Note: the PDK is modified. The flow below ran on ASAP7 with modified .lib files, in which the cells' delays, pin capacitances and power were randomly rescaled. The results are therefore not those of the original ASAP7. The other PDK files (.lef, .gds, wire RC) are unchanged.

File: src/rtl/timer_ctrl_if.sv
// APB slave-side bundle for the timer controller: select/enable/write strobes,
// address and data, plus the fixed-handshake response lines.
interface timer_ctrl_if;
    logic        psel;
    logic        penable;
    logic        pwrite;
    logic [11:0] paddr;
    logic [31:0] pwdata;
    logic [31:0] prdata;
    logic        pready;
    logic        pslverr;

    modport master (
        output psel, penable, pwrite, paddr, pwdata,
        input  prdata, pready, pslverr
    );

    modport slave (
        input  psel, penable, pwrite, paddr, pwdata,
        output prdata, pready, pslverr
    );
endinterface

File: src/rtl/timer_ctrl.sv
// APB-programmable 32-bit timer controller: config/count registers, prescaled
// ticks, up/down counting with overflow/underflow sticky status and level IRQ.
module timer_ctrl (
    input  logic        i_pclk,
    input  logic        i_preset_n,
    timer_ctrl_if.slave apb,
    output logic        o_tmr_irq
);
    localparam logic [9:0] A_TCR  = 10'd0;
    localparam logic [9:0] A_TDR  = 10'd1;
    localparam logic [9:0] A_TCNT = 10'd2;
    localparam logic [9:0] A_TIER = 10'd3;
    localparam logic [9:0] A_TISR = 10'd4;

    logic        r_en;
    logic        r_updown;
    logic        r_divEn;
    logic [3:0]  r_divVal;
    logic [31:0] r_tdr;
    logic [31:0] r_cnt;
    logic [1:0]  r_tier;
    logic [1:0]  r_tisr;
    logic [7:0]  r_divCnt;

    logic [9:0]  w_idx;
    logic        w_wr;
    logic        w_wrTcr;
    logic        w_wrTdr;
    logic        w_wrTier;
    logic        w_wrTisr;
    logic        w_load;
    logic        w_divChange;
    logic [3:0]  w_d;
    logic [7:0]  w_divTop;
    logic        w_divWrap;
    logic        w_tick;
    logic        w_ovf;
    logic        w_udf;
    logic [1:0]  w_w1c;
    logic        w_unused;

    assign apb.pready  = 1'b1;
    assign apb.pslverr = 1'b0;
    assign w_unused    = &{1'b0, apb.paddr[1:0]};

    assign w_idx    = apb.paddr[11:2];
    assign w_wr     = apb.psel & apb.penable & apb.pwrite;
    assign w_wrTcr  = w_wr & (w_idx == A_TCR);
    assign w_wrTdr  = w_wr & (w_idx == A_TDR);
    assign w_wrTier = w_wr & (w_idx == A_TIER);
    assign w_wrTisr = w_wr & (w_idx == A_TISR);
    assign w_load   = w_wrTcr & apb.pwdata[2];
    assign w_w1c    = w_wrTisr ? apb.pwdata[1:0] : 2'b00;

    assign w_divChange = w_wrTcr & ((apb.pwdata[3] != r_divEn) || (apb.pwdata[11:8] != r_divVal));

    // Divider exponent saturates at 8; 1<<8 overflows the 8-bit shift to 0, so top becomes 0xFF.
    assign w_d       = (r_divVal > 4'd8) ? 4'd8 : r_divVal;
    assign w_divTop  = (8'd1 << w_d) - 8'd1;
    assign w_divWrap = (r_divCnt == w_divTop);
    assign w_tick    = r_en & (r_divEn ? w_divWrap : 1'b1);

    assign w_ovf = w_tick & ~r_updown & (r_cnt == 32'hFFFF_FFFF) & ~w_load;
    assign w_udf = w_tick &  r_updown & (r_cnt == 32'h0000_0000) & ~w_load;

    assign o_tmr_irq = |(r_tisr & r_tier);

    always_ff @(posedge i_pclk) begin
        if (!i_preset_n) begin
            r_en     <= 1'b0;
            r_updown <= 1'b0;
            r_divEn  <= 1'b0;
            r_divVal <= 4'd0;
            r_tdr    <= 32'd0;
            r_cnt    <= 32'd0;
            r_tier   <= 2'b00;
            r_tisr   <= 2'b00;
            r_divCnt <= 8'd0;
        end else begin
            if (w_wrTcr) begin
                r_en     <= apb.pwdata[0];
                r_updown <= apb.pwdata[1];
                r_divEn  <= apb.pwdata[3];
                r_divVal <= apb.pwdata[11:8];
            end
            if (w_wrTdr) begin
                r_tdr <= apb.pwdata;
            end
            if (w_wrTier) begin
                r_tier <= apb.pwdata[1:0];
            end

            // A new event wins over a same-edge write-1-to-clear of its bit.
            r_tisr <= (r_tisr & ~w_w1c) | {w_udf, w_ovf};

            if (w_load) begin
                r_cnt <= r_tdr;
            end else if (w_tick) begin
                r_cnt <= r_updown ? (r_cnt - 32'd1) : (r_cnt + 32'd1);
            end

            if (!r_en || !r_divEn || w_divChange || w_divWrap) begin
                r_divCnt <= 8'd0;
            end else begin
                r_divCnt <= r_divCnt + 8'd1;
            end
        end
    end

    always_comb begin
        apb.prdata = 32'd0;
        if (apb.psel && !apb.pwrite) begin
            case (w_idx)
                A_TCR:   apb.prdata = {20'd0, r_divVal, 4'd0, r_divEn, 1'b0, r_updown, r_en};
                A_TDR:   apb.prdata = r_tdr;
                A_TCNT:  apb.prdata = r_cnt;
                A_TIER:  apb.prdata = {30'd0, r_tier};
                A_TISR:  apb.prdata = {30'd0, r_tisr};
                default: apb.prdata = 32'd0;
            endcase
        end
    end
endmodule

File: src/flat_wrapper.sv
// flat-port wrapper written by rule: the top's interface ports become plain ports
module timer_ctrl_flat 
  (i_pclk, i_preset_n, o_tmr_irq, apb_psel, apb_penable, apb_pwrite, apb_paddr, apb_pwdata, apb_prdata, apb_pready, apb_pslverr);
  timer_ctrl_if apb_i ();
  input  logic i_pclk;
  input  logic i_preset_n;
  output logic o_tmr_irq;
  input wire logic [$bits(apb_i.psel)-1:0] apb_psel;
  input wire logic [$bits(apb_i.penable)-1:0] apb_penable;
  input wire logic [$bits(apb_i.pwrite)-1:0] apb_pwrite;
  input wire logic [$bits(apb_i.paddr)-1:0] apb_paddr;
  input wire logic [$bits(apb_i.pwdata)-1:0] apb_pwdata;
  output wire logic [$bits(apb_i.prdata)-1:0] apb_prdata;
  output wire logic [$bits(apb_i.pready)-1:0] apb_pready;
  output wire logic [$bits(apb_i.pslverr)-1:0] apb_pslverr;
  assign apb_i.psel = apb_psel;
  assign apb_i.penable = apb_penable;
  assign apb_i.pwrite = apb_pwrite;
  assign apb_i.paddr = apb_paddr;
  assign apb_i.pwdata = apb_pwdata;
  assign apb_prdata = apb_i.prdata;
  assign apb_pready = apb_i.pready;
  assign apb_pslverr = apb_i.pslverr;
  timer_ctrl u_core (.i_pclk(i_pclk), .i_preset_n(i_preset_n), .apb(apb_i), .o_tmr_irq(o_tmr_irq));
endmodule
File: config.mk
export PLATFORM = asap7
export DESIGN_NAME = timer_ctrl_flat
export DESIGN_NICKNAME = d
export VERILOG_FILES = /design/src/rtl/timer_ctrl_if.sv /design/src/rtl/timer_ctrl.sv /design/src/flat_wrapper.sv
export SDC_FILE = /design/constraint.sdc
export NUM_CORES = 1
export LEC_CHECK = 0
export ABC_AREA = 0
export BC_NLDM_LIB_FILES = /design/modified/asap7sc7p5t_AO_RVT_FF_nldm_211120.lib /design/modified/asap7sc7p5t_INVBUF_RVT_FF_nldm_220122.lib /design/modified/asap7sc7p5t_OA_RVT_FF_nldm_211120.lib /design/modified/asap7sc7p5t_SIMPLE_RVT_FF_nldm_211120.lib /design/modified/asap7sc7p5t_SEQ_RVT_FF_nldm_220123.lib
export BUFFER_PORTS_ARGS = -buffer_cell BUFx2_ASAP7_75t_R
export CAP_MARGIN = 20
export CORE_ASPECT_RATIO = 1.25
export CORE_MARGIN = 3
export CORE_UTILIZATION = 42
export CORNER = BC
export CTS_CLUSTER_SIZE = 10
export DETAILED_ROUTE_END_ITERATION = 6
export GPL_TIMING_DRIVEN = 0
export SLEW_MARGIN = 20
export SYNTH_ARGS = -nofsm -noshare
export SYNTH_HDL_FRONTEND = slang
export SYNTH_SLANG_ARGS = --single-unit
File: constraint.sdc
# times in ps, capacitances in fF
create_clock -name i_pclk -period 932 [get_ports i_pclk]
set_clock_uncertainty 5 [all_clocks]
set_input_delay 139.8 -clock i_pclk [delete_from_list [all_inputs] [get_ports i_pclk]]
set_output_delay 139.8 -clock i_pclk [all_outputs]
set_load 2 [all_outputs]
File: asap7_excerpts/config.mk
# From asap7/config.mk (excerpt)
# The design's config.mk overrides what is set with ?=.
export DONT_USE_CELLS          = *x1p*_ASAP7* *xp*_ASAP7*
export DONT_USE_CELLS          += SDF* ICG*
export PLACE_DENSITY ?= 0.60
export MIN_ROUTING_LAYER       ?= M2
export MIN_CLK_ROUTING_LAYER   ?= M4
export MAX_ROUTING_LAYER       ?= M7
File: asap7_excerpts/tech.lef
# From asap7/lef/asap7_tech_1x_201209.lef (excerpt)
LAYER M1
  TYPE ROUTING ;
  DIRECTION VERTICAL ;
  PITCH 0.036 ;
  WIDTH 0.018 ;
END M1
LAYER M2
  TYPE ROUTING ;
  DIRECTION HORIZONTAL ;
  WIDTH 0.018 ;
  PITCH 0.045 0.036 ;
END M2
LAYER M3
  TYPE ROUTING ;
  DIRECTION VERTICAL ;
  PITCH 0.036 ;
  WIDTH 0.018 ;
END M3
LAYER M4
  TYPE ROUTING ;
  DIRECTION HORIZONTAL ;
  PITCH 0.048 ;
  WIDTH 0.024 ;
END M4
LAYER M5
  TYPE ROUTING ;
  DIRECTION VERTICAL ;
  PITCH 0.048 ;
  WIDTH 0.024 ;
END M5
LAYER M6
  TYPE ROUTING ;
  DIRECTION HORIZONTAL ;
  PITCH 0.064 ;
  WIDTH 0.032 ;
END M6
LAYER M7
  TYPE ROUTING ;
  DIRECTION VERTICAL ;
  PITCH 0.064 ;
  WIDTH 0.032 ;
  TYPE ROUTING ;
  DIRECTION VERTICAL ;
END M7
# From asap7/lef/asap7sc7p5t_28_R_1x_220121a.lef (excerpt)
SITE asap7sc7p5t
  CLASS CORE ;
  SIZE 0.054 BY 0.270 ;
END asap7sc7p5t
File: asap7_excerpts/setRC.tcl
# From asap7/setRC.tcl (excerpt)
# Resistance in kohm and capacitance in fF, per um of wire. Final timing uses extracted values instead.
set_layer_rc -layer M2 -resistance 4.62311E-02 -capacitance 1.84542E-01
set_layer_rc -layer M3 -resistance 3.63251E-02 -capacitance 1.53955E-01
set_layer_rc -layer M4 -resistance 2.03083E-02 -capacitance 1.89434E-01
set_layer_rc -layer M5 -resistance 1.93005E-02 -capacitance 1.71593E-01
set_layer_rc -layer M6 -resistance 1.18619E-02 -capacitance 1.76146E-01
set_layer_rc -layer M7 -resistance 1.25311E-02 -capacitance 1.47030E-01
set_wire_rc -signal -resistance 3.23151E-02 -capacitance 1.73323E-01
set_wire_rc -clock -resistance 5.13971E-02 -capacitance 1.44549E-01
File: asap7_excerpts/modified/cells.lib
/* modified .lib: these are not the original PDK's values */
/* Excerpt of the modified library that the flow read. It holds, for a selection of cell families,
   the type with the most total area after synthesis of the first run. It also covers part of the
   worst setup path after synthesis of the first run. Delay tables are given for some arcs of that
   path, cut to the rows and columns near its slews and loads. Where several tables fit an arc's
   edges, the slowest sets its delay; tables that set no delay on this path are left out. Further
   tables are examples, with their first few index points only. Units and nominal conditions, the
   same in each file, are given once. Other cells, attributes and tables are omitted. */
/* /design/modified/asap7sc7p5t_AO_RVT_FF_nldm_211120.lib (modified) */
library (asap7sc7p5t_AO_RVT_FF_nldm_211120) {
  delay_model : table_lookup;
  capacitive_load_unit (1,ff);
  leakage_power_unit : "1pW";
  time_unit : "1ps";
  voltage_unit : "1V";
  nom_voltage : 0.77;
  lu_table_template (delay_template_7x7_x1) {
    variable_1 : input_net_transition;
    variable_2 : total_output_net_capacitance;
  }
  cell (AO21x1_ASAP7_75t_R) {
    area : 0.08748;
    leakage_power () {
      value : 136.965;
    }
    pin (Y) {
      direction : output;
      function : "(A1 * A2) + (B)";
      timing () {
        related_pin : "A1";
        timing_sense : positive_unate;
        timing_type : combinational;
        cell_rise (delay_template_7x7_x1) {
          index_1 ("5, 10, 20");
          index_2 ("0.72, 1.44, 2.88");
          values ( \
            "17.966, 21.2804, 27.2169", \
            "19.2453, 22.565, 28.4937", \
            "21.3633, 24.7438, 30.7355" \
          );
        }
      }
    }
    pin (A1) {
      direction : input;
      capacitance : 0.626208;
    }
    pin (A2) {
      direction : input;
      capacitance : 0.640515;
    }
    pin (B) {
      direction : input;
      capacitance : 0.640808;
    }
  }
}
/* /design/modified/asap7sc7p5t_INVBUF_RVT_FF_nldm_220122.lib (modified) */
library (asap7sc7p5t_INVBUF_RVT_FF_nldm_211120) {
  lu_table_template (delay_template_7x7_x1) {
    variable_1 : input_net_transition;
    variable_2 : total_output_net_capacitance;
  }
  power_lut_template (power_template_7x7_x1) {
    variable_1 : input_transition_time;
    variable_2 : total_output_net_capacitance;
  }
  cell (BUFx2_ASAP7_75t_R) {
    area : 0.0729;
    leakage_power () {
      value : 112.202;
    }
    pin (Y) {
      direction : output;
      function : "A";
      timing () {
        related_pin : "A";
        timing_sense : positive_unate;
        timing_type : combinational;
        cell_fall (delay_template_7x7_x1) {
          index_1 ("10, 20, 40");
          index_2 ("5.76, 11.52, 23.04");
          values ( \
            "18.5075, 24.6147, 36.4714", \
            "21.2681, 27.3381, 39.1883", \
            "25.6796, 31.8293, 43.6947" \
          );
        }
      }
      internal_power () {
        related_pin : "A";
        rise_power (power_template_7x7_x1) {
          index_1 ("5, 10, 20");
          index_2 ("1.44, 2.88");
          values ( \
            "0.310924, 0.325113", \
            "0.301617, 0.313972", \
            "0.293715, 0.302347" \
          );
        }
      }
    }
    pin (A) {
      direction : input;
      capacitance : 0.450093;
    }
  }
  cell (INVx1_ASAP7_75t_R) {
    area : 0.04374;
    leakage_power () {
      value : 51.8598;
    }
    pin (Y) {
      direction : output;
      function : "!A";
      timing () {
        related_pin : "A";
        timing_sense : negative_unate;
        timing_type : combinational;
        cell_rise (delay_template_7x7_x1) {
          index_1 ("5, 10, 20");
          index_2 ("0.72, 1.44");
          values ( \
            "5.40546, 7.46082", \
            "6.94372, 9.21103", \
            "9.12066, 12.1323" \
          );
        }
      }
    }
    pin (A) {
      direction : input;
      capacitance : 0.471764;
    }
  }
}
/* /design/modified/asap7sc7p5t_OA_RVT_FF_nldm_211120.lib (modified) */
library (asap7sc7p5t_OA_RVT_FF_nldm_211120) {
  lu_table_template (delay_template_7x7_x1) {
    variable_1 : input_net_transition;
    variable_2 : total_output_net_capacitance;
  }
  power_lut_template (power_template_7x7_x1) {
    variable_1 : input_transition_time;
    variable_2 : total_output_net_capacitance;
  }
  cell (OA211x2_ASAP7_75t_R) {
    area : 0.11664;
    leakage_power () {
      value : 164.805;
    }
    pin (Y) {
      direction : output;
      function : "(A1 * B * C) + (A2 * B * C)";
      internal_power () {
        related_pin : "C";
        when : "(!A1 * A2 * B)";
        rise_power (power_template_7x7_x1) {
          index_1 ("5, 10");
          index_2 ("1.44, 2.88, 5.76");
          values ( \
            "0.287826, 0.295351, 0.306932", \
            "0.285157, 0.292427, 0.304108" \
          );
        }
      }
    }
    pin (A1) {
      direction : input;
      capacitance : 0.465403;
    }
    pin (A2) {
      direction : input;
      capacitance : 0.49056;
    }
    pin (B) {
      direction : input;
      capacitance : 0.375835;
    }
    pin (C) {
      direction : input;
      capacitance : 0.384644;
    }
  }
  cell (OAI22x1_ASAP7_75t_R) {
    area : 0.1458;
    pin (Y) {
      direction : output;
      function : "(!A1 * !A2) + (!B1 * !B2)";
      timing () {
        related_pin : "B1";
        timing_sense : negative_unate;
        timing_type : combinational;
        when : "(A1 * A2 * !B2)";
        cell_rise (delay_template_7x7_x1) {
          index_1 ("10, 20, 40");
          index_2 ("0.72, 1.44");
          values ( \
            "12.8175, 15.1665", \
            "15.3549, 17.9566", \
            "19.1176, 22.2423" \
          );
        }
      }
    }
    pin (A1) {
      direction : input;
      capacitance : 1.02997;
    }
    pin (A2) {
      direction : input;
      capacitance : 1.14826;
    }
    pin (B1) {
      direction : input;
      capacitance : 0.949775;
    }
    pin (B2) {
      direction : input;
      capacitance : 1.07436;
    }
  }
}
/* /design/modified/asap7sc7p5t_SIMPLE_RVT_FF_nldm_211120.lib (modified) */
library (asap7sc7p5t_SIMPLE_RVT_FF_nldm_250407) {
  lu_table_template (delay_template_7x7) {
    variable_1 : input_net_transition;
    variable_2 : total_output_net_capacitance;
  }
  cell (AND2x2_ASAP7_75t_R) {
    area : 0.08748;
    cell_leakage_power : 97.7868;
    leakage_power () {
      value : 97.7868;
    }
    pin (Y) {
      direction : output;
      function : "(A * B)";
      timing () {
        related_pin : "B";
        timing_sense : positive_unate;
        timing_type : combinational;
        cell_rise (delay_template_7x7) {
          index_1 ("20, 40");
          index_2 ("1.44, 2.88");
          values ( \
            "18.3005, 20.7497", \
            "21.756, 24.2547" \
          );
        }
      }
    }
    pin (A) {
      direction : input;
      capacitance : 0.559872;
    }
    pin (B) {
      direction : input;
      capacitance : 0.571241;
    }
  }
  cell (FAx1_ASAP7_75t_R) {
    area : 0.20412;
    cell_leakage_power : 183.242;
    leakage_power () {
      value : 183.242;
    }
    pin (CON) {
      direction : output;
      function : "(!A * !B) + (!A * !CI) + (!B * !CI)";
      timing () {
        related_pin : "A";
        timing_sense : negative_unate;
        timing_type : combinational;
        cell_rise (delay_template_7x7) {
          index_1 ("5, 10, 20");
          index_2 ("0.72, 1.44");
          values ( \
            "14.6079, 18.539", \
            "16.0164, 19.9607", \
            "18.5929, 22.537" \
          );
        }
      }
    }
    pin (SN) {
      direction : output;
      function : "(A * B * !CI) + (A * !B * CI) + (!A * B * CI) + (!A * !B * !CI)";
    }
    pin (A) {
      direction : input;
      capacitance : 1.53246;
    }
    pin (B) {
      direction : input;
      capacitance : 1.68148;
    }
    pin (CI) {
      direction : input;
      capacitance : 1.23847;
    }
  }
  cell (NAND2x1_ASAP7_75t_R) {
    area : 0.08748;
    cell_leakage_power : 89.0878;
    leakage_power () {
      value : 89.0878;
    }
    pin (Y) {
      direction : output;
      function : "(!A) + (!B)";
      timing () {
        related_pin : "A";
        timing_sense : negative_unate;
        timing_type : combinational;
        cell_rise (delay_template_7x7) {
          index_1 ("5, 10");
          index_2 ("0.72, 1.44");
          values ( \
            "7.67739, 9.65963", \
            "9.30004, 11.2941" \
          );
        }
      }
    }
    pin (A) {
      direction : input;
      capacitance : 0.971082;
    }
    pin (B) {
      direction : input;
      capacitance : 0.972495;
    }
  }
  cell (NOR2x1_ASAP7_75t_R) {
    area : 0.08748;
    cell_leakage_power : 91.2871;
    leakage_power () {
      value : 91.2871;
    }
    pin (Y) {
      direction : output;
      function : "(!A * !B)";
      timing () {
        related_pin : "A";
        timing_sense : negative_unate;
        timing_type : combinational;
        cell_rise (delay_template_7x7) {
          index_1 ("5, 10, 20");
          index_2 ("0.72, 1.44");
          values ( \
            "7.34494, 9.38989", \
            "8.66425, 10.7745", \
            "10.3639, 12.8799" \
          );
        }
      }
    }
    pin (A) {
      direction : input;
      capacitance : 1.04586;
    }
    pin (B) {
      direction : input;
      capacitance : 1.06002;
    }
  }
  cell (OR3x1_ASAP7_75t_R) {
    area : 0.08748;
    cell_leakage_power : 69.8944;
    leakage_power () {
      value : 69.8944;
    }
    pin (Y) {
      direction : output;
      function : "(A) + (B) + (C)";
      timing () {
        related_pin : "C";
        timing_sense : positive_unate;
        timing_type : combinational;
        cell_fall (delay_template_7x7) {
          index_1 ("20, 40");
          index_2 ("1.44, 2.88, 5.76, 11.52");
          values ( \
            "32.3564, 37.8946, 47.5054, 65.3003", \
            "35.7824, 41.4805, 51.2272, 69.0899" \
          );
        }
      }
    }
    pin (A) {
      direction : input;
      capacitance : 0.562178;
    }
    pin (B) {
      direction : input;
      capacitance : 0.527341;
    }
    pin (C) {
      direction : input;
      capacitance : 0.55579;
    }
  }
  cell (OR4x1_ASAP7_75t_R) {
    area : 0.10206;
    pin (Y) {
      direction : output;
      function : "(A) + (B) + (C) + (D)";
      timing () {
        related_pin : "D";
        timing_sense : positive_unate;
        timing_type : combinational;
        cell_fall (delay_template_7x7) {
          index_1 ("10, 20, 40");
          index_2 ("1.44, 2.88");
          values ( \
            "37.8924, 44.005", \
            "39.8607, 45.9731", \
            "43.0299, 49.2304" \
          );
        }
      }
    }
    pin (A) {
      direction : input;
      capacitance : 0.56496;
    }
    pin (B) {
      direction : input;
      capacitance : 0.527735;
    }
    pin (C) {
      direction : input;
      capacitance : 0.526607;
    }
    pin (D) {
      direction : input;
      capacitance : 0.542181;
    }
  }
  cell (OR5x1_ASAP7_75t_R) {
    area : 0.11664;
    pin (Y) {
      direction : output;
      function : "(A) + (B) + (C) + (D) + (E)";
      timing () {
        related_pin : "E";
        timing_sense : positive_unate;
        timing_type : combinational;
        cell_fall (delay_template_7x7) {
          index_1 ("5, 10");
          index_2 ("1.44, 2.88, 5.76");
          values ( \
            "45.0884, 51.7855, 62.8367", \
            "46.1644, 52.8757, 63.9185" \
          );
        }
      }
    }
    pin (A) {
      direction : input;
      capacitance : 0.487912;
    }
    pin (B) {
      direction : input;
      capacitance : 0.449331;
    }
    pin (C) {
      direction : input;
      capacitance : 0.447608;
    }
    pin (D) {
      direction : input;
      capacitance : 0.447957;
    }
    pin (E) {
      direction : input;
      capacitance : 0.483018;
    }
  }
  cell (TIEHIx1_ASAP7_75t_R) {
    area : 0.04374;
    cell_leakage_power : 1.36646;
    leakage_power () {
      value : 1.36646;
    }
    pin (H) {
      direction : output;
      function : "1";
    }
  }
  cell (XNOR2x2_ASAP7_75t_R) {
    area : 0.16038;
    cell_leakage_power : 307.186;
    leakage_power () {
      value : 307.186;
    }
    pin (Y) {
      direction : output;
      function : "(A * B) + (!A * !B)";
      timing () {
        related_pin : "A";
        timing_sense : non_unate;
        timing_type : combinational;
        cell_rise (delay_template_7x7) {
          index_1 ("5, 10");
          index_2 ("1.44, 2.88");
          values ( \
            "24.0529, 26.6831", \
            "25.3932, 28.0297" \
          );
        }
      }
    }
    pin (A) {
      direction : input;
      capacitance : 1.08224;
    }
    pin (B) {
      direction : input;
      capacitance : 1.01434;
    }
  }
}
/* /design/modified/asap7sc7p5t_SEQ_RVT_FF_nldm_220123.lib (modified) */
library (asap7sc7p5t_SEQ_RVT_FF_nldm_220123) {
  lu_table_template (delay_template_7x7) {
    variable_1 : input_net_transition;
    variable_2 : total_output_net_capacitance;
  }
  power_lut_template (passive_power_template_7x1) {
    variable_1 : input_transition_time;
  }
  cell (DFFHQNx1_ASAP7_75t_R) {
    area : 0.2916;
    leakage_power () {
      value : 212.484;
    }
    pin (QN) {
      direction : output;
      function : "IQN";
      timing () {
        related_pin : "CLK";
        timing_sense : non_unate;
        timing_type : rising_edge;
        cell_rise (delay_template_7x7) {
          index_1 ("5, 10, 20");
          index_2 ("0.72, 1.44, 2.88");
          values ( \
            "53.3327, 58.5962, 67.202", \
            "55.8179, 61.0185, 69.6341", \
            "59.8689, 65.1355, 73.7397" \
          );
        }
      }
    }
    pin (CLK) {
      direction : input;
      capacitance : 0.454149;
      internal_power () {
        when : "(!D * !QN)";
        fall_power (passive_power_template_7x1) {
          index_1 ("5, 10");
          values ( \
            "1.08761, 1.07883" \
          );
        }
      }
    }
    pin (D) {
      direction : input;
      capacitance : 0.540574;
    }
    ff (IQN,IQNN) {
      clocked_on : "CLK";
      next_state : "!D";
    }
  }
}
(results with the modified .lib)
# Yosys cells after proc, flatten, opt, wreduce, memory -nomap -nowiden
# Cells that the tools add are included.
# word_totals
register_bits,83
input_bits,49
out_inout_bits,35
word_cells,66
# op_classes
addsub,4
n_lt_le_gt_ge,1
eq_ne,8
shift,1
n_mux,8
bitwise,22
n_reduce_logical,13
# ops
operator,n
one-hot mux 32 bit (5 select lines),1
two-way mux 32 bit,4
adder 32 x 1 -> 32 bit (second input constant),1
equality test 32 bit (second input constant),1
zero test 32 bit,1
subtractor 32 x 1 -> 32 bit (second input constant),1
equality test 10 x 2 -> 1 bit (second input constant),2
bitwise AND 1 bit,15
equality test 10 x 1 -> 1 bit (second input constant),1
equality test 10 x 3 -> 1 bit (second input constant),1
zero test 10 bit,1
adder 8 x 1 -> 8 bit (second input constant),1
equality test 8 bit,1
<< shifter 1 x 4 -> 8 bit (first input constant),1
subtractor 8 x 1 -> 8 bit (second input constant),1
bitwise AND 2 bit,2
> comparator 4 bit (second input constant),1
logical OR 1 bit,4
two-way mux 4 bit,1
!= test 4 bit,1
OR reduction 2 bit,2
zero test 1 bit,3
NOT 1 bit,3
two-way mux 2 bit,1
6 further kinds,6

# Depth between registers and ports, before layout
# Gate-level depths: netlist of the first run.
# depth
word_depth,11
mapped_depth,16
depth_no_buf,10

# Worst setup path after synthesis of the first run
# Ideal clock, no wire load.
# synth_timing
path_kind,in2out
start,in apb_paddr[5]
end,out apb_prdata[16]
arrival_time_ps,354.6
required_time_ps,787.2
setup_slack_ps,432.6
path_stages,7
n_path_buf,2
path_cell_list,OR5x1 OR4x1 OR3x1 BUFx2 BUFx2 OAI22x1 AND2x2
# synth_via
elab_chain_cells,3
elab_cells_between_ends,7
cone_classes,4 x eq/ne; 2 x mux; 1 x reduce/logical
# synth_lines
item,line_no,rtl
from (decl),flat_wrapper.sv:11,input wire logic [$bits(apb_i.paddr)-1:0] apb_paddr;
"equality test 10 x 3 -> 1 bit, or another cell as far along",timer_ctrl.sv:113,case (w_idx)
one-hot mux 32 bit (5 select lines) *,timer_ctrl.sv:113,
two-way mux 32 bit *,timer_ctrl.sv:112,if (apb.psel && !apb.pwrite) begin
to (decl),flat_wrapper.sv:13,output wire logic [$bits(apb_i.prdata)-1:0] apb_prdata;
# Every way passes the cells marked *; elsewhere a longest branch is shown, timed or not.

# Final worst setup path of the first run
# layout_timing
start,in apb_paddr[5]
end,out apb_prdata[13]
# Same word-level chain as after synthesis.

# Cells and area after synthesis of the first run, for the excerpt's cell types
# synth_cells_by_type
lib_cell,n,area_um2
DFFHQNx1,83,24.203
BUFx2,136,9.914
OA211x2,67,7.815
XNOR2x2,42,6.736
NAND2x1,67,5.861
OAI22x1,32,4.666
AND2x2,50,4.374
OR3x1,39,3.412
OR4x1,23,2.347
AO21x1,19,1.662
NOR2x1,16,1.400
INVx1,31,1.356
OR5x1,11,1.283
FAx1,1,0.204
TIEHIx1,1,0.044
other types (27),188,22.205
all cells,806,97.482

# Cell delays on the worst setup path before layout of the first run
# Ideal clock, no wire load.
# synth_path_start
path_kind,in2out
input_arrival_ps,139.8
# synth_path_arcs
lib_cell,arc,edge_in_out,input_slew_ps,fanout,output_load_fF,arc_delay_ps,out_arrival_ps
OR5x1,E -> Y,fall -> fall,0.0,3,1.60,44.7,184.5
OR4x1,D -> Y,fall -> fall,21.0,4,2.59,44.9,229.4
OR3x1,C -> Y,fall -> fall,25.1,6,3.01,39.3,268.7
BUFx2,A -> Y,fall -> fall,25.6,10,8.03,24.9,293.6
BUFx2,A -> Y,fall -> fall,20.3,10,9.50,25.3,318.9
OAI22x1,B1 -> Y,fall -> rise,23.2,1,0.57,15.4,334.3
AND2x2,B -> Y,rise -> rise,26.0,1,2.00,20.3,354.6
# synth_path_end
arrival_time_ps,354.6
required_time_ps,787.2
setup_slack_ps,432.6

(results with the modified .lib)
==> results of run 1 <==
==> worst reg2reg max path, stage delays in order (launching register included) <==
cell and delay [ps]:
DFFHQNx1 56, BUFx3 19, INVx2 21, BUFx2 26, BUFx2 28, BUFx2 31
FAx1 20, BUFx2 22, OA21x2 27, AO21x2 35, OR5x1 43, OA211x2 33
BUFx3 16, OR5x1 48, NOR3x1 17, OR3x1 19, AO32x1 25
==> synth_stat cells, types with 12 or more instances <==
cell type | number | area share
NAND2x1 | 67 | 0.060
OA211x2 | 67 | 0.080
AND2x2 | 50 | 0.045
OA21x2 | 30 | 0.031
XOR2x2 | 16 | 0.026
OAI22x1 | 32 | 0.048
NOR2x1 | 16 | 0.014
AO21x1 | 19 | 0.017
XNOR2x2 | 42 | 0.069
AND5x1 | 12 | 0.014
BUFx2 | 136 | 0.10
AND4x1 | 22 | 0.023
OR2x2 | 15 | 0.013
OAI21x1 | 19 | 0.023
DFFHQNx1 | 83 | 0.25
OR4x1 | 23 | 0.024
OR3x1 | 39 | 0.035
INVx1 | 31 | 0.014
AND3x1 | 22 | 0.020
==> cell families (layout without fill, tap and decap cells) <==
family                     after synthesis  in the layout
AOI/OAI and AO/OA                      206            206
xor gates and xnor gates                59             59
adders and majority gates                1              1
buffers and inverters                  172            265
DFF                                     83             83
other                                    2              2
and+or+nand+nor                        283            283
==> final cells by class <==
cell class	instances	area, sq um
sequential	83	24.2
inverter	32	1.41
buffer	140	10.3
timing repair buffer	78	5.69
clock buffer	9	0.919
tap	124	3.62
tie	2	0.0875
fill	1278	119
clock inverter	6	0.481
multi-input combinational	549	61.5
==> worst max-delay path by stage <==
stage	from	to	slack, ps	cells past startpoint
finish	apb_paddr[5]	apb_prdata[13]	381	9
global route	apb_paddr[5]	apb_prdata[13]	375	9
CTS	apb_paddr[5]	apb_prdata[13]	384	9
detailed placement	apb_paddr[5]	apb_prdata[13]	384	9
global placement	apb_paddr[5]	apb_prdata[13]	385	9
floorplan	apb_paddr[5]	apb_prdata[16]	433	7
==> registers in the layout (all words and copies together) (netlist names) <==
| name | flops |
|---|---|
| u_core.r_tisr | 2 |
| u_core.r_updown | 1 |
| u_core.r_tier | 2 |
| u_core.r_tdr | 32 |
| u_core.r_divVal | 4 |
| u_core.r_cnt | 32 |
| u_core.r_divCnt | 8 |
| u_core.r_en | 1 |
| u_core.r_divEn | 1 |
==> where the power goes <==
group | total, uW | internal [uW] | switching [uW] | leakage (uW)
combinational | 11.6 | 6.88 | 4.64 | 0.0870
clock | 82.9 | 38.1 | 44.8 | 0.00143
sequential | 199 | 199 | 0.0175 | 0.0193
==> metrics by stage <==
| stage | area (sq um) | hold slack [ps] | cells |
|---|---|---|---|
| after detailed placement | 107 | 60.2 | 1008 |
| after global routing | 108 | 63.0 | 1023 |
| final | 108 | 61.4 | 1023 |
| after floorplan | 97.5 | 58.1 | 806 |
| after CTS | 108 | 61.2 | 1023 |
| after global placement | 107 | 61.2 | 1008 |
==> layer usage <==
metal	up-vias	wire length, microns	track usage
M1	3000	-	-
M6	0	0	0
M5	0	84	0.0169
M7	-	0	0
M2	4445	1020	0.159
M4	70	337	0.0311
M3	526	1350	0.145
==> placed cells by master, fill, tap and decap left out, types with 3 or more instances in the layout <==
cell type / count
OA211x2: 67
OR4x1: 23
AND5x1: 12
OAI22x1: 32
NOR3x1: 4
OA22x2: 6
AND2x2: 50
DFFHQNx1: 83
OR2x2: 15
NOR2x1: 16
AO22x1: 8
OA21x2: 30
AOI21x1: 5
AND4x1: 22
OR3x1: 39
OA222x2: 6
BUFx4: 10
INVx2: 3
BUFx2: 214
XOR2x2: 16
INVx1: 31
AO21x1: 19
OAI21x1: 19
AND3x1: 22
XNOR2x2: 42
OR5x1: 11
AO221x1: 4
BUFx3: 3
NAND2x1: 67
==> results.ini, run 1 <==
[finish]
area_growth_pct = 11.0
fin_util = 0.477
antennaDiodeCount = 0
nets = 945
drive_gt1_frac = 0.526

[setup_path]
reg2reg_from = u_core.r_updown
slowest_stage = OR4x1
crit_path_cell_trace = BUFx2 > OR5x1 > OR4x1 > OR3x1 > BUFx2 > BUFx2 > OAI22x1 > AND2x2 > BUFx2
max_stage_delay_ps = 48
r2r_setup_slack_ps = 428
critPathTopFamily = simple AND/OR/NAND/NOR gates
endpoint_kind = output pin
crit_type = input pin to output pin
crit_buf_inv = 4
r2r_end = u_core.r_cnt[24]
reg2reg_depth = 16
required_ps = 787
worst_setup_path_start_kind = input pin
crit_fanout = 10
cp.arrival_ps = 407
worst_path_most_repeated_cell = BUFx2

[clocking]
cts_hold_buf = 0
htreeDepth = 3
cts_setup_buffers = 0
cts_buffer_depth = 2
clk-insertion-delay-late_ps = 42
clock_sinks = 83
cts_tree = done
cts_resized = 0
ctsRootBufferMaster = BUFx4
cts_buffers = 9
path_clk_slew_ps = 16

[placed_design]
pre_cts_slack_ps = 384
io_buffers = 78
gp_congestion = 0.589
dp_hpwl_microns = 2190

[logic_synthesis]
syn_inst = 806
synthAdderAreaFrac = 0.00209
synth_xor_area_frac = 0.0972
synth_area_sq_um = 97.5
synth_compound_area_frac = 0.259
synth_seq_cells = 83
postSynth.asyncResetShare = 0
avgSynthCellArea_sq_um = 0.121
ys_seq_area_frac = 0.248
synthFlopType = DFFHQNx1
syn-num-nets = 856
synth_cell_types = 42
synth_comb_area_leader = simple AND/OR/NAND/NOR gates
yosysWarnings = 1
synth-simple-area-share = 0.272

[route]
drtIter0Drc = 181
wirelength_microns = 2790
detail_route.vias_per_cell = 7.86
wire_per_inst_microns = 2.73
drt-pass1-iter-count = 4
dr_total_vias = 8041
detail-route-antenna-nets = 0
route.detailed.drc = 0

[pwr]
total_power_uw = 294
leakagePower_uw = 0.108
powerDensity_mw_per_mm2 = 2720
ir_drop_mv = 0.957

[timing]
worstMarginPinSlew_ps = 69.9
rsz0062_at_grt = false
slew_headroom = 0.782
hold_viol = 0
setup_ws_ps = 381
min_period_over_period = 0.592
min_period_ps = 551
slew_violations = 0
finalSetupViolations = 0
fmax_mhz = 1810
final.setup.tns_ps = 0

[floorplan]
fp.coreArea_sq_um = 227
die_x_microns = 19.6
dieArea_sq_um = 452
die_h_microns = 23.0
start_util = 0.430
num_rows = 62
boundaryPins = 84

[hold_path]
min_to = u_core.r_divCnt[4]
min_from = u_core.r_divCnt[4]
hold-path-cell-count = 2
hold_class = flip-flop to flip-flop

[flow_run]
maxCapViolCount = 0

[global_routing]
grt_usage = 0.0725
grt_pass1_wl_microns = 4110
overflow = 0
grt_pass1_vias = 6936
grt_max_degree = 14

[status]
status = completed

Power figures use the tool's default switching activity.
==> inputs of run 2 (changes only) <==
--- a/config.mk
+++ b/config.mk
@@ -5,7 +5,7 @@
 export SDC_FILE = /design/constraint.sdc
 export NUM_CORES = 1
 export LEC_CHECK = 0
-export ABC_AREA = 0
+export ABC_AREA = 1
 export BC_NLDM_LIB_FILES = /design/modified/asap7sc7p5t_AO_RVT_FF_nldm_211120.lib /design/modified/asap7sc7p5t_INVBUF_RVT_FF_nldm_220122.lib /design/modified/asap7sc7p5t_OA_RVT_FF_nldm_211120.lib /design/modified/asap7sc7p5t_SIMPLE_RVT_FF_nldm_211120.lib /design/modified/asap7sc7p5t_SEQ_RVT_FF_nldm_220123.lib
 export BUFFER_PORTS_ARGS = -buffer_cell BUFx2_ASAP7_75t_R
 export CAP_MARGIN = 20
==> constraint.sdc (replaced) <==
# times in ps, capacitances in fF
create_clock -name i_pclk -period 580 [get_ports i_pclk]
set_clock_uncertainty 5 [all_clocks]
set_input_delay 87 -clock i_pclk [delete_from_list [all_inputs] [get_ports i_pclk]]
set_output_delay 87 -clock i_pclk [all_outputs]
set_load 2 [all_outputs]
(results with the modified .lib)
==> results.ini, run 2 <==
[placed_design]
dp.cells = 1248
place_area_sq_um = 124
io_buffers = 78
gp_congestion = 0.579
dp_hpwl_microns = 2420

[route]
drtIter0Drc = 146
wl_m3_microns = 1450
detail_route.vias_per_cell = 6.57
wl_m4_microns = 185
wirelength_microns = 2820
dr_total_vias = 8299
route.detailed.drc = 0
detail-route-antenna-nets = 0
m2Wirelength_microns = 1070
drt-pass1-iter-count = 4
wire_per_inst_microns = 2.23

[logic_synthesis]
synth_cell_types = 39
yosysWarnings = 1
synth_commonest_cells = 217 x NAND2x1, 148 x INVx1, 83 x DFFHQNx1, 81 x BUFx2, 80 x NOR2x1
synth_area_sq_um = 114
avgSynthCellArea_sq_um = 0.110
yosysTopAreaCellShare = 0.212
yosys.area.top_type = DFFHQNx1
ys_seq_area_frac = 0.212
synth.area.top_cells = DFFHQNx1 21%, NAND2x1 17%, OAI21x1 6.3%, XOR2x2 6.3%, NOR2x1 6.1%
synthFlopType = DFFHQNx1
syn-num-nets = 1086
syn_inst = 1036
postSynth.asyncResetShare = 0
synth_seq_cells = 83
synth_most_common_cell = NAND2x1

[setup_path]
crit_fanout = 10
reg2reg_depth = 15
endpoint_kind = output pin
crit_type = input pin to output pin
worst_setup_path_start_kind = input pin
reg2reg_from = u_core.r_updown
r2r_end = u_core.r_cnt[30]
worst_setup_path_startpoint = apb_paddr[9]
r2r_setup_slack_ps = 223
required_ps = 488
cp.arrival_ps = 298

[finish]
layout_common_cells = 217 x NAND2x1, 159 x BUFx2, 148 x INVx1
fin_util = 0.472
drive_gt1_frac = 0.343
layout_commonest_cell = NAND2x1
final_cells = 1264
nets = 1175
area_growth_pct = 9.76
antennaDiodeCount = 0
fin_area_sq_um = 125
reg.largest.list = u_core.r_cnt x32, u_core.r_tdr x32, u_core.r_divCnt x8

[timing]
min_period_over_period = 0.672
min_period_ps = 390
finalSetupViolations = 0
slew_headroom = 0.752
slew_violations = 0
fmax_mhz = 2560
worstMarginPinSlew_ps = 79.4
rsz0062_at_grt = false
hold_viol = 0
final.setup.tns_ps = 0

[clocking]
cts_buffers = 9
htreeDepth = 3
ctsRootBufferMaster = BUFx4
cts_resized = 0
clock_sinks = 83
cts_tree = done
path_clk_slew_ps = 17
cts_setup_buffers = 0
cts_buffer_depth = 2
clk-insertion-delay-late_ps = 41
cts_hold_buf = 0

[global_routing]
grt_max_degree = 15
grt_pass1_wl_microns = 4240
overflow = 0
grt_pass1_vias = 7749
grt_usage = 0.0666

[pwr]
ir_drop_mv = 1.60
total_power_uw = 479
leakagePower_uw = 0.124
powerDensity_mw_per_mm2 = 3830

[floorplan]
boundaryPins = 84
dieArea_sq_um = 507
die_x_microns = 20.7
die_h_microns = 24.4
start_util = 0.430
num_rows = 67
fp.coreArea_sq_um = 266

[hold_path]
min_to = u_core.r_divVal[2]
hold-path-cell-count = 2
hold_class = input pin to flip-flop
min_from = apb_pwdata[10]

[flow_run]
maxCapViolCount = 0

[status]
status = completed

==> run 2: cell count changes in the layout (fill, tap and decap cells not counted), moves of 18 or more <==
cell and delta:
OAI21x1 +43, OA211x2 -32, OR4x1 -19, AOI21x1 +30, XOR2x2 +29, OAI22x1 -22
NAND3x1 +18, XNOR2x2 -22, NOR2x1 +64, NAND2x1 +150, INVx1 +117, OR3x1 -37
AND4x1 -19, BUFx2 -55
==> run 2: cells by family (layout without fill, tap and decap cells) <==
group                      after synthesis  in the layout  share of synthesized area
adders and majority gates                1              1                    0.00179
other                                    2              2                   0.000766
and+or+nand+nor                        419            419                      0.344
buffers and inverters                  253            347                      0.134
xor gates and xnor gates                69             69                     0.0975
AOI/OAI and AO/OA                      209            209                      0.210
DFF                                     83             83                      0.212
==> run 2: per-stage QoR <==
step / hold WS, ps / setup slack (ps)
after detailed placement: 54.2 / 192
after global placement: 53.9 / 192
after floorplan: 52.6 / 238
after CTS: 50.9 / 191
after global routing: 49.9 / 177
final: 51.9 / 190
==> run 2: critical path, cell delays in order <==
cell and delay [ps]:
BUFx2 10, NOR2x1 7, AND3x1 19, AND3x2 27
AND3x1 26, BUFx2 24, INVx1 39, OAI22x1 22
NAND2x1 10, INVx1 7, BUFx2 13
==> run 2: worst max-delay path by stage <==
stage	end	slack, ps	cells after the start
6_report	apb_prdata[14]	190	11
5_1_grt	apb_prdata[14]	177	11
4_1_cts	apb_prdata[14]	191	11
3_5_place_dp	apb_prdata[14]	192	11
3_3_place_gp	apb_prdata[14]	192	11
2_1_floorplan	apb_prdata[14]	238	9
==> run 2: per-layer routing <==
layer | part of all wire | track usage | vias to the layer above
M7 | 0 | 0 | -
M6 | 0 | 0 | 0
M5 | 0.043 | 0.0185 | 0
M4 | 0.066 | 0.0179 | 76
M3 | 0.51 | 0.147 | 325
M2 | 0.38 | 0.136 | 4495
M1 | - | - | 3403
==> run 2: layout make-up <==
| cell class | instances | area (sq um) |
|---|---|---|
| Clock inverter | 7 | 0.627 |
| Multi-Input combinational cell | 698 | 74.6 |
| Tie cell | 2 | 0.0875 |
| Inverter | 155 | 6.90 |
| Buffer | 98 | 8.38 |
| Fill cell | 1520 | 140 |
| Timing Repair Buffer | 78 | 5.69 |
| Clock buffer | 9 | 0.919 |
| Sequential cell | 83 | 24.2 |
| Tap cell | 134 | 3.91 |
==> run 2: power breakdown <==
| part | total, uW | leakage, uW | internal (uW) | switching [uW] |
|---|---|---|---|---|
| clock network | 139 | 0.00164 | 64.9 | 73.6 |
| logic | 20.6 | 0.103 | 11.6 | 8.90 |
| registers | 320 | 0.0193 | 320 | 0.0205 |
| total | 479 | 0.124 | 397 | 82.5 |
==> inputs of run 3 (changes only) <==
==> constraint.sdc (replaced) <==
# times in ps, capacitances in fF
create_clock -name i_pclk -period 370 [get_ports i_pclk]
set_clock_uncertainty 5 [all_clocks]
set_input_delay 55.5 -clock i_pclk [delete_from_list [all_inputs] [get_ports i_pclk]]
set_output_delay 55.5 -clock i_pclk [all_outputs]
set_load 2 [all_outputs]
(results with the modified .lib)
==> results.ini, run 3 (synthesized netlist as in run 2, its figures left out) <==
[status]
status = completed

[hold_path]
hold-path-cell-count = 2
hold_class = input pin to flip-flop
min_to = u_core.r_divVal[2]
min_from = apb_pwdata[10]

[route]
wirelength_microns = 2830
dr_total_vias = 8289
drt-pass1-iter-count = 3
wire_per_inst_microns = 2.23
drtIter0Drc = 125
detail_route.vias_per_cell = 6.55
route.detailed.drc = 0
detail-route-antenna-nets = 0

[floorplan]
die_h_microns = 24.4
start_util = 0.430
boundaryPins = 84
num_rows = 67
dieArea_sq_um = 507
fp.coreArea_sq_um = 266
die_x_microns = 20.7

[clocking]
clock_sinks = 83
cts_hold_buf = 0
htreeDepth = 3
path_clk_slew_ps = 18
cts_buffer_depth = 2
cts_setup_buffers = 0
cts_buffers = 9
cts_tree = done
cts_resized = 0
clk-insertion-delay-late_ps = 42
ctsRootBufferMaster = BUFx4

[setup_path]
worst_setup_path_start_kind = flip-flop
crit_fanout = 10
reg2reg_from = u_core.r_updown
required_ps = 387
r2r_end = u_core.r_cnt[30]
crit_type = flip-flop to flip-flop
endpoint_kind = flip-flop
cp.arrival_ps = 367
r2r_setup_slack_ps = 21
reg2reg_depth = 15

[timing]
finalSetupViolations = 0
min_period_over_period = 0.944
hold_viol = 0
setup_ws_ps = 20.7
rsz0062_at_grt = false
final.setup.tns_ps = 0
worstMarginPinSlew_ps = 79.7
holdWs_ps = 20.3
slew_violations = 0
slew_headroom = 0.751
fmax_mhz = 2860
min_period_ps = 349

[flow_run]
maxCapViolCount = 0

[finish]
layout_commonest_cell = NAND2x1
final_cells = 1265
reg.largest.list = u_core.r_cnt x32, u_core.r_tdr x32, u_core.r_divCnt x8
fill_cells = 1523
layout_common_cells = 217 x NAND2x1, 159 x BUFx2, 148 x INVx1
multiInputGateArea_sq_um = 74.6
area_growth_pct = 9.83
nets = 1176
drive_gt1_frac = 0.344
antennaDiodeCount = 0
seqCellArea_sq_um = 24.2

[placed_design]
dp.cells = 1248
io_buffers = 78
gp_congestion = 0.579
pre_cts_slack_ps = 11.9
dp_hpwl_microns = 2420

[global_routing]
overflow = 0
grt_pass1_vias = 7749
grt_pass1_wl_microns = 4240
grt_max_degree = 15
grt_usage = 0.0666

[pwr]
ir_drop_mv = 2.50
leakagePower_uw = 0.124
powerDensity_mw_per_mm2 = 5990

## run 3: cell types whose count changed in the layout (fill, tap and decap cells not counted)
cell | before | now
BUFx3 | 4 | 5
## run 3: area by class of cell
type                    count  area share
plain buffers              98      0.0669
clock buffers               9     0.00733
clock inverters             7     0.00500
inverters                 155      0.0550
multi-input cells         698       0.595
flip-flops and latches     83       0.193
well taps                 134      0.0312
tie cells                   2    0.000698
repair buffers             79      0.0461
## run 3: layer usage
metal  track usage  vias to the layer above  routed length (microns)
M7               0                        -                        0
M6               0                        0                        0
M5          0.0185                        0                      118
M4          0.0179                       74                      185
M3           0.147                      319                     1450
M2           0.136                     4491                     1080
M1               -                     3405                        -
## run 3: stage by stage
step	total power, uW	cell area [sq um]	utilization
4_1_cts	754	125	0.472
2_1_floorplan	536	114	-
6_report	751	125	0.472
3_5_place_dp	553	124	0.466
5_1_grt	763	125	0.472
3_3_place_gp	553	124	0.466
## run 3: report_power, final
part / total, uW / switching [uW] / leakage, uW / internal (uW)
clock: 217 / 115 / 0.00164 / 102
combinational: 32.3 / 13.9 / 0.103 / 18.3
sequential: 502 / 0.0320 / 0.0193 / 502
total: 751 / 129 / 0.124 / 622
## run 3: how the worst max path moves through the flow
| stage | cells past startpoint | startpoint | to |
|---|---|---|---|
| 2_1_floorplan | 14 | u_core.r_updown | u_core.r_cnt[26] |
| 4_1_cts | 14 | u_core.r_updown | u_core.r_cnt[28] |
| 3_3_place_gp | 14 | u_core.r_updown | u_core.r_cnt[26] |
| 5_1_grt | 15 | u_core.r_updown | u_core.r_cnt[30] |
| 6_report | 15 | u_core.r_updown | u_core.r_cnt[30] |
| 3_5_place_dp | 14 | u_core.r_updown | u_core.r_cnt[26] |
## run 3: worst max-delay path: stages, from the launching register on
cell and delay [ps]:
DFFHQNx1 62, BUFx6f 18, INVx2 16, BUFx6f 19, BUFx3 22, FAx1 25, INVx1 17, NAND3x1 22
OAI21x1 12, NAND2x1 20, NOR2x1 20, OAI21x1 23, NAND2x1 10, NAND2x1 10, NAND3x1 9, AOI21x1 13
